$ cat src/rtl/display_pkg.sv
// display_pkg: shared seven-segment types, blank pattern and hex decode
package display_pkg;
  typedef logic [6:0] seg7_t;
  typedef enum logic {BLANK, SHOW} scan_state_t;
  localparam seg7_t SEG_BLANK = 7'h7F;
  function automatic seg7_t hex_to_seg7(input logic [3:0] h);
    case (h)
      4'h0: return 7'b1000000;
      4'h1: return 7'b1111001;
      4'h2: return 7'b0100100;
      4'h3: return 7'b0110000;
      4'h4: return 7'b0011001;
      4'h5: return 7'b0010010;
      4'h6: return 7'b0000010;
      4'h7: return 7'b1111000;
      4'h8: return 7'b0000000;
      4'h9: return 7'b0010000;
      4'hA: return 7'b0001000;
      4'hB: return 7'b0000011;
      4'hC: return 7'b1000110;
      4'hD: return 7'b0100001;
      4'hE: return 7'b0000110;
      default: return 7'b0001110;
    endcase
  endfunction
endpackage

$ cat src/rtl/scan_tick_gen.sv
// scan_tick_gen: per-slot counter with BLANK/SHOW sequencing
module scan_tick_gen
  import display_pkg::*;
#(
  parameter int TICK_DIV     = 50000,
  parameter int BLANK_CYCLES = 500
) (
  input  logic clk,
  input  logic rst_n,
  input  logic last,
  output logic show,
  output logic slot_end,
  output logic wrap
);
  localparam int CW = $clog2(TICK_DIV);
  scan_state_t   state;
  logic [CW-1:0] cnt;
  assign slot_end = state == SHOW && cnt == CW'(TICK_DIV - 1);
  // show is the state of the coming cycle, so registered pins line up with the FSM
  assign show     = state == BLANK ? cnt == CW'(BLANK_CYCLES - 1) : !slot_end;
  assign wrap     = slot_end && last;
  // step BLANK -> SHOW -> BLANK once per slot, restarting the count each slot
  always_ff @(posedge clk or negedge rst_n)
    if (!rst_n) begin
      state <= BLANK;
      cnt   <= '0;
    end else begin
      state <= show ? SHOW : BLANK;
      cnt   <= slot_end ? '0 : cnt + 1'b1;
    end
endmodule

$ cat src/rtl/display_scan_controller.sv
// display_scan_controller: multiplexed seven-segment scan with tear-free frame loads
module display_scan_controller
  import display_pkg::*;
#(
  parameter int NUM_DIGITS   = 4,
  parameter int TICK_DIV     = 50000,
  parameter int BLANK_CYCLES = 500
) (
  input  logic                    clk,
  input  logic                    rst_n,
  input  logic                    load_valid,
  output logic                    load_ready,
  input  logic [4*NUM_DIGITS-1:0] load_data,
  input  logic [NUM_DIGITS-1:0]   load_dp,
  input  logic                    lz_en,
  output seg7_t                   seg_n,
  output logic                    dp_n,
  output logic [NUM_DIGITS-1:0]   an_n,
  output logic                    frame_tick
);
  localparam int IW = $clog2(NUM_DIGITS);
  logic [4*NUM_DIGITS-1:0] act_data, pend_data;
  logic [NUM_DIGITS-1:0]   act_dp, pend_dp;
  logic [IW-1:0]           idx;
  logic [3:0]              nib;
  logic pend_vld, lz_q, show, slot_end, wrap, last, supp, lit;
  scan_tick_gen #(.TICK_DIV(TICK_DIV), .BLANK_CYCLES(BLANK_CYCLES)) u_tick (
    .clk(clk), .rst_n(rst_n), .last(last), .show(show), .slot_end(slot_end), .wrap(wrap)
  );
  assign last       = idx == IW'(NUM_DIGITS - 1);
  assign load_ready = ~pend_vld;
  assign nib        = 4'(act_data >> {idx, 2'b00});
  // lz_q only changes at slot boundaries, so suppression never cuts into a lit digit
  assign supp       = lz_q && idx != '0 && (act_data >> {idx, 2'b00}) == '0;
  assign lit        = show && !supp;
  // frame buffers, scan index and per-slot suppression mode
  always_ff @(posedge clk or negedge rst_n)
    if (!rst_n) begin
      act_data  <= '0;
      act_dp    <= '0;
      pend_data <= '0;
      pend_dp   <= '0;
      pend_vld  <= 1'b0;
      idx       <= '0;
      lz_q      <= 1'b0;
    end else begin
      if (slot_end) begin
        idx  <= last ? '0 : idx + 1'b1;
        lz_q <= lz_en;
      end
      if (wrap && pend_vld) begin
        act_data <= pend_data;
        act_dp   <= pend_dp;
        pend_vld <= 1'b0;
      end else if (load_valid && !pend_vld) begin
        pend_data <= load_data;
        pend_dp   <= load_dp;
        pend_vld  <= 1'b1;
      end
    end
  // registered pin drive: one anode low only while the current digit is lit
  always_ff @(posedge clk or negedge rst_n)
    if (!rst_n) begin
      an_n       <= '1;
      seg_n      <= SEG_BLANK;
      dp_n       <= 1'b1;
      frame_tick <= 1'b0;
    end else begin
      an_n       <= lit ? ~(NUM_DIGITS'(1) << idx) : '1;
      seg_n      <= lit ? hex_to_seg7(nib) : SEG_BLANK;
      dp_n       <= !(lit && act_dp[idx]);
      frame_tick <= wrap;
    end
endmodule

$ cat config.mk
export PLATFORM = ihp-sg13g2
export DESIGN_NAME = display_scan_controller
export DESIGN_NICKNAME = d
export VERILOG_FILES = /design/src/rtl/display_pkg.sv /design/src/rtl/scan_tick_gen.sv /design/src/rtl/display_scan_controller.sv
export SDC_FILE = /design/constraint.sdc
export NUM_CORES = 1
export LEC_CHECK = 0
export BUFFER_PORTS_ARGS = -buffer_cell sg13g2_buf_2
export CAP_MARGIN = 40
export CORE_MARGIN = 20
export CORE_UTILIZATION = 25
export CTS_CLUSTER_DIAMETER = 100
export DETAILED_ROUTE_END_ITERATION = 7
export PLACE_DENSITY = 0.39
export SLEW_MARGIN = 10
export SYNTH_ARGS = -nofsm -noshare
export SYNTH_HDL_FRONTEND = slang
export SYNTH_SLANG_ARGS = --single-unit
export TNS_END_PERCENT = 10
$ cat constraint.sdc
create_clock -name clk -period 1.7 [get_ports clk]
set_input_delay 0.17 -clock clk [delete_from_list [all_inputs] [get_ports clk]]
set_output_delay 0.17 -clock clk [all_outputs]
set_load 0.05 [all_outputs]
==> reports/metrics.cfg, run 1 <==
[sta]
drv_fanout = 1
period_share = 0.868
fin_crit_ps = 1480
rsz0062_at_grt = false
hold_ws_ps = 67.7
timing.final.ws_setup_ps = 224
max_slew_margin = 0.814
tightest_slew_ps = 467
drv_slew = 0
finClkSkew_ps = 5.15
fin_tns_setup_ps = 0
hold_violations = 0
max_clock_freq_mhz = 678
finalSetupViolations = 0

[place]
place_inst = 319
place_ws_ps = 206
hpwl_microns = 7330
placement.io_buffers = 37
gp_congestion = 0.502

[worst_setup_path]
path_cells = and4_2 -> and2_1 -> and4_1 -> and4_1 -> buf_2 -> mux2_1
critPathCaptureType = flip-flop
r2r_setup_slack_ps = 220
critPathMaxFanout = 8
start_kind = flip-flop
cp_slowest_cell = and4_2
crit_arrival_ps = 1640
critPathMostFrequentCell = and4_1
critPathKind = flip-flop to flip-flop
max_stage_delay_ps = 240
cp.required_ps = 1870

[clock_network]
cts_hold_buf = 0
post-cts-setup-buffer-count = 0
cts_resized = 0
cts_tree = done
clk_latency_ps = 290
clkTransAtPathRegs_ps = 30
htreeDepth = 4
clk_path_buf_depth = 2
clockRootBuffer = buf_8
clock_sinks = 74
numCtsBuffers = 17

[die]
fp.dieH_microns = 195
io_pins = 38
start_util = 0.257
core-area_sq_mm = 0.0234
tap_cells = 0
die_x_microns = 195
die-area_sq_mm = 0.0381
core.rowCount = 40

[synthesis]
synth.distinct_cells = 28
syn_nets = 289
syn_avg_cell_area_sq_um = 22.7
synth_area_sq_mm = 0.00603
dominantRegCellSynth = dfrbpq_1
yosys_warnings = 1
ys_seq_area_frac = 0.602
synth_seq_cells = 74
netlist_instances = 265

[final_layout]
layout_common_cells = 74 x dfrbpq_1, 43 x mux2_1, 41 x buf_2
finish.utilization = 0.307
fillers = 1515
final_common_cell = dfrbpq_1
stdcell_count = 342
area_delta_synth_final_pct = 19.4
n_antenna_cell = 0
drive_above_1_share = 0.178
fin_nets = 362

[global_routing]
grt_usage = 0.0351
grt_first_pass_wirelength_microns = 14900
grt_pass1_vias = 2332
grt_overflow = 0
antenna_found_initial = 0
grt_max_degree = 17

[hold_path]
hp-class = input pin to flip-flop

[pwr]
ir_worst_vdd_mv = 5.42
powerDensity_mw_per_mm2 = 614
p_leak_nw = 1060

[drt]
wirelength_microns = 9370
wire_per_inst_microns = 27.4
drt_iter0_drc = 58
drc = 0
routed-wl-metal3_microns = 4450
detail-route-antenna-nets = 0
via_per_inst = 5.87
metal2Wirelength_microns = 4900
first_pass_iters = 4
vias = 2009
top_layer_used = Metal4
wl_metal4_microns = 18

[outcome]
status = finished, violations left
violations = fanout limit

[job]
max_cap_violations = 0

-- logic make-up after synthesis --
| group | Yosys count | share of synthesized area |
|---|---|---|
| AND/OR/NAND/NOR | 79 | 0.126 |
| flip-flops | 74 | 0.602 |
| buffers and inverters | 36 | 0.0530 |
| multiplexers | 48 | 0.161 |
| XOR/XNOR | 16 | 0.0385 |
| AO/OA/AOI/OAI | 12 | 0.0202 |
-- cell usage after synthesis, types with 2 or more instances --
cell,n,area (sq um)
a21oi_1,3,27.2
a221oi_1,2,29.0
and2_1,4,36.3
and3_1,12,152
and4_1,3,43.5
buf_1,4,29.0
buf_16,2,90.7
buf_2,5,45.4
dfrbpq_1,74,3630
inv_1,24,131
mux2_1,43,780
mux4_1,5,191
nand2_1,11,79.8
nand2b_1,6,54.4
nand3_1,7,63.5
nand4_1,4,43.5
nor2_1,15,109
nor2b_1,4,36.3
nor3_1,4,36.3
nor4_1,5,54.4
o21ai_1,6,54.4
or2_1,2,18.1
xnor2_1,13,189
xor2_1,3,43.5
-- flip-flops by register name (all words and copies together) (netlist names) --
signal and cells:
act_data 16, pend_data 16, u_tick.cnt 16, seg_n 7, act_dp 4, an_n 4
pend_dp 4, idx 2, dp_n 1, frame_tick 1, lz_q 1, pend_vld 1
u_tick.state 1
-- cell type report --
class                      count  area [sq um]  share of cell area
sequential                    74          3630               0.504
clock buffer                  17           749               0.104
timing repair buffer          66           577              0.0802
clock inverter                 6          32.7             0.00454
inverter                      24           131              0.0182
multi-input combinational    155          2080               0.289
-- worst paths after layout --
check / start / end / cells past startpoint
worst min register to register: u_tick.cnt[1] / u_tick.cnt[1] / 1
worst max-delay path: u_tick.cnt[0] / act_data[5] / 6
max in group asynchronous: rst_n / act_data[6] / 3
min in group asynchronous: rst_n / pend_dp[2] / 1
worst max register to register: u_tick.cnt[0] / act_data[5] / 6
worst min-delay path: load_data[8] / pend_data[8] / 2
-- worst max-delay path: cells and delay by family (launching register included) --
family / cells / cell delay [ps]
buffers and inverters: 1 / 170
multiplexers: 1 / 180
AND/OR/NAND/NOR: 4 / 780
flip-flops: 1 / 220
-- per-stage QoR --
step           area [sq um]  total power [W]
4_1_cts                7200          0.00446
6_report               7200          0.00442
5_1_grt                7200          0.00453
2_1_floorplan          6030          0.00240
3_5_place_dp           6410          0.00245
3_3_place_gp           6410          0.00245
-- routing by layer --
metal,vias up,GRT usage
Metal3,8,0.0616
Metal1,1126,-
Metal5,-,0
Metal4,0,0
Metal2,875,0.0807
-- where the power goes --
part	switching (W)	internal (W)
registers	0.00000847	0.00237
logic	0.0000296	0.0000282
clock network	0.000573	0.00142
total	0.000611	0.00381
(Power assumes the default switching activity.)
==> inputs of run 2 (changes only) <==
Settings changed: CTS_BUF_LIST from default to sg13g2_buf_8.
==> reports/metrics.cfg, run 2 (synthesized netlist as in run 1, its figures left out) <==
[outcome]
status = finished, violations left
violations = fanout limit

[place]
placement.io_buffers = 37
place_ws_ps = 206
hpwl_microns = 7330
gp_congestion = 0.502

[pwr]
ir_worst_vdd_mv = 2.87
p_leak_nw = 1070
powerDensity_mw_per_mm2 = 530
finalPower_w = 0.00363

[clock_network]
clock_sinks = 74
cts_hold_buf = 0
htreeDepth = 4
numCtsBuffers = 17
clockRootBuffer = buf_8
cts_resized = 0
post-cts-setup-buffer-count = 0
clk_latency_ps = 230
cts_tree = done
clk_path_buf_depth = 2
clkTransAtPathRegs_ps = 30

[sta]
tightest_slew_ps = 490
fin_tns_setup_ps = 0
finalSetupViolations = 0
rsz0062_at_grt = false
finClkSkew_ps = 6.92
max_slew_margin = 0.805
drv_fanout = 1
period_share = 0.870
hold_violations = 0
max_clock_freq_mhz = 676
timing.final.ws_setup_ps = 221
fin_crit_ps = 1480
drv_slew = 0

[drt]
wire_per_inst_microns = 27.5
drc = 0
via_per_inst = 5.88
wirelength_microns = 9410
first_pass_iters = 4
drt_iter0_drc = 62
detail-route-antenna-nets = 0
vias = 2011

[die]
fp.dieH_microns = 195
die_x_microns = 195
io_pins = 38
tap_cells = 0
core-area_sq_mm = 0.0234
start_util = 0.257
core.rowCount = 40
die-area_sq_mm = 0.0381

[final_layout]
drive_above_1_share = 0.178
area_delta_synth_final_pct = 13.6
layout_common_cells = 74 x dfrbpq_1, 43 x mux2_1, 41 x buf_2
final_common_cell = dfrbpq_1
fin_nets = 362
reg_top3 = act_data x16, pend_data x16, u_tick.cnt x16
n_antenna_cell = 0

[hold_path]
hp-class = input pin to flip-flop
whs_path_depth = 2

[worst_setup_path]
crit_arrival_ps = 1580
cp.required_ps = 1800
critPathMaxFanout = 8
start_kind = flip-flop
r2r_cells = 6
critPathCaptureType = flip-flop
critPathKind = flip-flop to flip-flop

[global_routing]
grt_pass1_vias = 2335
antenna_found_initial = 0
grt_usage = 0.0351
grt_overflow = 0
grt_max_degree = 17
grt_first_pass_wirelength_microns = 14900

[job]
max_cap_violations = 0

[run 2: cell types whose count changed in the layout (fill, tap and decap cells not counted)]
cell    change
buf_16     -16
buf_8      +16
[run 2: layer usage]
layer | GRT usage | vias up | wire length (microns)
Metal1 | - | 1127 | -
Metal2 | 0.0815 | 874 | 4930
Metal3 | 0.0608 | 10 | 4450
Metal4 | 0 | 0 | 29
Metal5 | 0 | - | 0
[run 2: final timing paths]
kind / startpoint / to / slack (ps)
setup / recovery: u_tick.cnt[0] / act_data[4] / 220
hold / removal: load_dp[1] / pend_dp[1] / 130
setup reg to reg: u_tick.cnt[0] / act_data[4] / 220
hold reg to reg: u_tick.cnt[1] / u_tick.cnt[1] / 300
max in group asynchronous: rst_n / act_data[6] / 1010
min in group asynchronous: rst_n / pend_dp[2] / 180
[run 2: worst max-delay path: stages, from the launching register on]
cell and delay [ps]:
dfrbpq_1 220, and4_2 240, and2_1 130, and4_1 180, and4_1 230, buf_2 170
mux2_1 180
[run 2: final cells by class]
| cell class | count | area [sq um] |
|---|---|---|
| Sequential cell | 74 | 3630 |
| Fill cell | 1549 | 16600 |
| Inverter | 24 | 131 |
| Multi-Input combinational cell | 155 | 2080 |
| Timing Repair Buffer | 66 | 577 |
| Clock inverter | 6 | 32.7 |
| Clock buffer | 17 | 401 |
[run 2: through the flow]
stage	hold WS, ps	util	instances	instance area, sq um
2_1_floorplan	267	-	265	6030
3_5_place_dp	290	0.274	319	6410
5_1_grt	103	0.292	342	6850
3_3_place_gp	283	0.274	319	6410
6_report	132	0.292	342	6850
4_1_cts	114	0.292	342	6850
[run 2: power breakdown]
| part | switching, W | total, W | internal, W |
|---|---|---|---|
| combinational | 0.0000294 | 0.0000576 | 0.0000282 |
| clock | 0.000461 | 0.00120 | 0.000737 |
| sequential | 0.00000852 | 0.00237 | 0.00237 |
==> inputs of run 3 (changes only) <==
Settings changed: ABC_AREA from default to 1, CORE_MARGIN 20 to 25, CTS_CLUSTER_SIZE from default to 6.
==> reports/metrics.cfg, run 3 <==
[outcome]
status = finished, violations left
violations = fanout limit

[clock_network]
htreeDepth = 4
numCtsBuffers = 17
clockRootBuffer = buf_8
clock_sinks = 74
cts_hold_buf = 0
clk_path_buf_depth = 2
clkTransAtPathRegs_ps = 30
clk_latency_ps = 230
post-cts-setup-buffer-count = 0
cts_tree = done
cts_resized = 0

[drt]
via_per_inst = 5.66
first_pass_iters = 4
drt_iter0_drc = 91
vias = 2161
drc = 0
wirelength_microns = 10100
wire_per_inst_microns = 26.3
detail-route-antenna-nets = 0

[worst_setup_path]
cp.required_ps = 1810
max_stage_delay_ps = 210
cp_slowest_cell = dfrbpq_1
path_cells = nand2_2 -> nor3_2 -> nand4_1 -> buf_2 -> nor3_2 -> nand3_1 -> nor3_2 -> nand2_2 -> nand2b_2 -> nor2b_2
crit_arrival_ps = 1640
critPathKind = flip-flop to flip-flop
critPathMostFrequentCell = nor3_2
cp_top_family = simple AND/OR/NAND/NOR gates
cp_num_buf_inv = 1
r2r_setup_slack_ps = 170
critPathMaxFanout = 6
start_kind = flip-flop
critPathCaptureType = flip-flop

[synthesis]
synth_common_cells = 74 x dfrbpq_1, 47 x inv_1, 39 x mux2_1
dominantRegCellSynth = dfrbpq_1
syn_avg_cell_area_sq_um = 19.9
synth.distinct_cells = 27
synth_area_leaders = dfrbpq_1 62%, mux2_1 12%, inv_1 4.4%
synth_seq_cells = 74
yosys_warnings = 1
synth_area_sq_mm = 0.00585
yosysTopAreaCellShare = 0.619
ys_seq_area_frac = 0.619
synth_most_common_cell = dfrbpq_1
netlist_instances = 294
yosys.area.top_type = dfrbpq_1
syn_nets = 318

[final_layout]
regArea_sq_mm = 0.00363
area_delta_synth_final_pct = 17.1
finish.utilization = 0.298
layout_common_cells = 74 x dfrbpq_1, 53 x inv_1, 40 x buf_2
fin_nets = 402
fillers = 1552
reg_top3 = act_data x16, pend_data x16, u_tick.cnt x16
multi_input_area_sq_mm = 0.00192
n_antenna_cell = 0
drive_above_1_share = 0.178
final_common_cell = dfrbpq_1

[global_routing]
grt_overflow = 0
grt_pass1_vias = 2392
grt_usage = 0.0349
grt_first_pass_wirelength_microns = 15700
grt_max_degree = 17
antenna_found_initial = 0

[sta]
drv_fanout = 1
finClkSkew_ps = 7.53
drv_slew = 0
hold_violations = 0
fin_crit_ps = 1530
fin_tns_setup_ps = 0
tightest_slew_ps = 314
max_slew_margin = 0.875
finalSetupViolations = 0
period_share = 0.902
max_clock_freq_mhz = 652

[die]
fp.dieH_microns = 203
start_util = 0.254
die_x_microns = 203
core-area_sq_mm = 0.0230
io_pins = 38
die-area_sq_mm = 0.0412
tap_cells = 0
core.rowCount = 40

[pwr]
p_seq_frac = 0.652
p_clk_frac = 0.335
powerDensity_mw_per_mm2 = 524
comb_power_share = 0.014
p_leak_nw = 1040
ir_worst_vdd_mv = 4.19
finalPower_w = 0.00359
switching_share = 0.138
p_sw_w = 0.000494
p_int_w = 0.00310

[place]
gp_congestion = 0.476
placement.io_buffers = 37
hpwl_microns = 7920

[hold_path]
hp-class = input pin to flip-flop

[job]
max_cap_violations = 0

-- run 3: cell types whose count changed in the layout (fill, tap and decap cells not counted), sizes merged, moves of 7 or more --
cell / before / now
nor3: 4 / 14
inv: 30 / 53
nand2: 11 / 19
nor2: 15 / 22
a21oi: 3 / 18
xnor2: 13 / 4
and3: 12 / 0
-- run 3: metrics by stage --
stage          hold slack [ps]  cell area (sq um)  setup slack (ps)  cells
6_report                   117               6860               166    382
2_1_floorplan              258               5850               312    294
3_5_place_dp               276               6410               124    357
3_3_place_gp               271               6410               151    357
5_1_grt                   82.8               6860            -0.170    382
4_1_cts                    105               6840               117    380
-- run 3: kinds of logic (layout without fill, tap and decap cells) --
family,after synthesis,after routing,synth area share
and+or+nand+nor,84,84,0.129
muxes,39,39,0.121
buffers and inverters,53,141,0.0521
DFF,74,74,0.619
AOI/OAI and AO/OA,37,37,0.0616
xor gates and xnor gates,7,7,0.0174
-- run 3: worst reg2reg max path, stage by stage (launching register included) --
cell	delay, ps
dfrbpq_1	210
nand2_2	100
nor3_2	190
nand4_1	150
buf_2	120
nor3_2	130
nand3_1	140
nor3_2	160
nand2_2	90
nand2b_2	40
nor2b_2	90
-- run 3: layout make-up --
| cell class | instances | area share |
|---|---|---|
| Sequential cell | 74 | 0.529 |
| Timing Repair Buffer | 71 | 0.0902 |
| Multi-Input combinational cell | 167 | 0.280 |
| Clock buffer | 17 | 0.0585 |
| Inverter | 47 | 0.0373 |
| Clock inverter | 6 | 0.00476 |
-- run 3: metal layers --
layer	routed length (microns)	track usage	up-vias	part of all wire
Metal4	6	0	0	0.00060
Metal1	-	-	1213	-
Metal5	0	0	-	0
Metal2	5210	0.0793	946	0.52
Metal3	4830	0.0619	2	0.48
-- run 3: final timing paths --
check                         startpoint        endpoint  cells past startpoint
min in group asynchronous          rst_n      pend_dp[1]                      1
max                        u_tick.cnt[0]  u_tick.cnt[15]                     10
max in group asynchronous          rst_n   pend_data[10]                      3
min                         load_data[0]    pend_data[0]                      3
max reg2reg                u_tick.cnt[0]  u_tick.cnt[15]                     10
min reg2reg                u_tick.cnt[1]   u_tick.cnt[1]                      1
-- run 3: power groups by stage --
| stage | logic (W) | clock network [W] | registers, W |
|---|---|---|---|
| global placement | 0.0000505 | 0 | 0.00236 |
| detailed placement | 0.0000509 | 0 | 0.00236 |
| CTS | 0.0000510 | 0.00124 | 0.00234 |
| global route | 0.0000554 | 0.00131 | 0.00234 |
| floorplan | 0.00000178 | 0 | 0.00236 |
| finish | 0.0000490 | 0.00120 | 0.00234 |
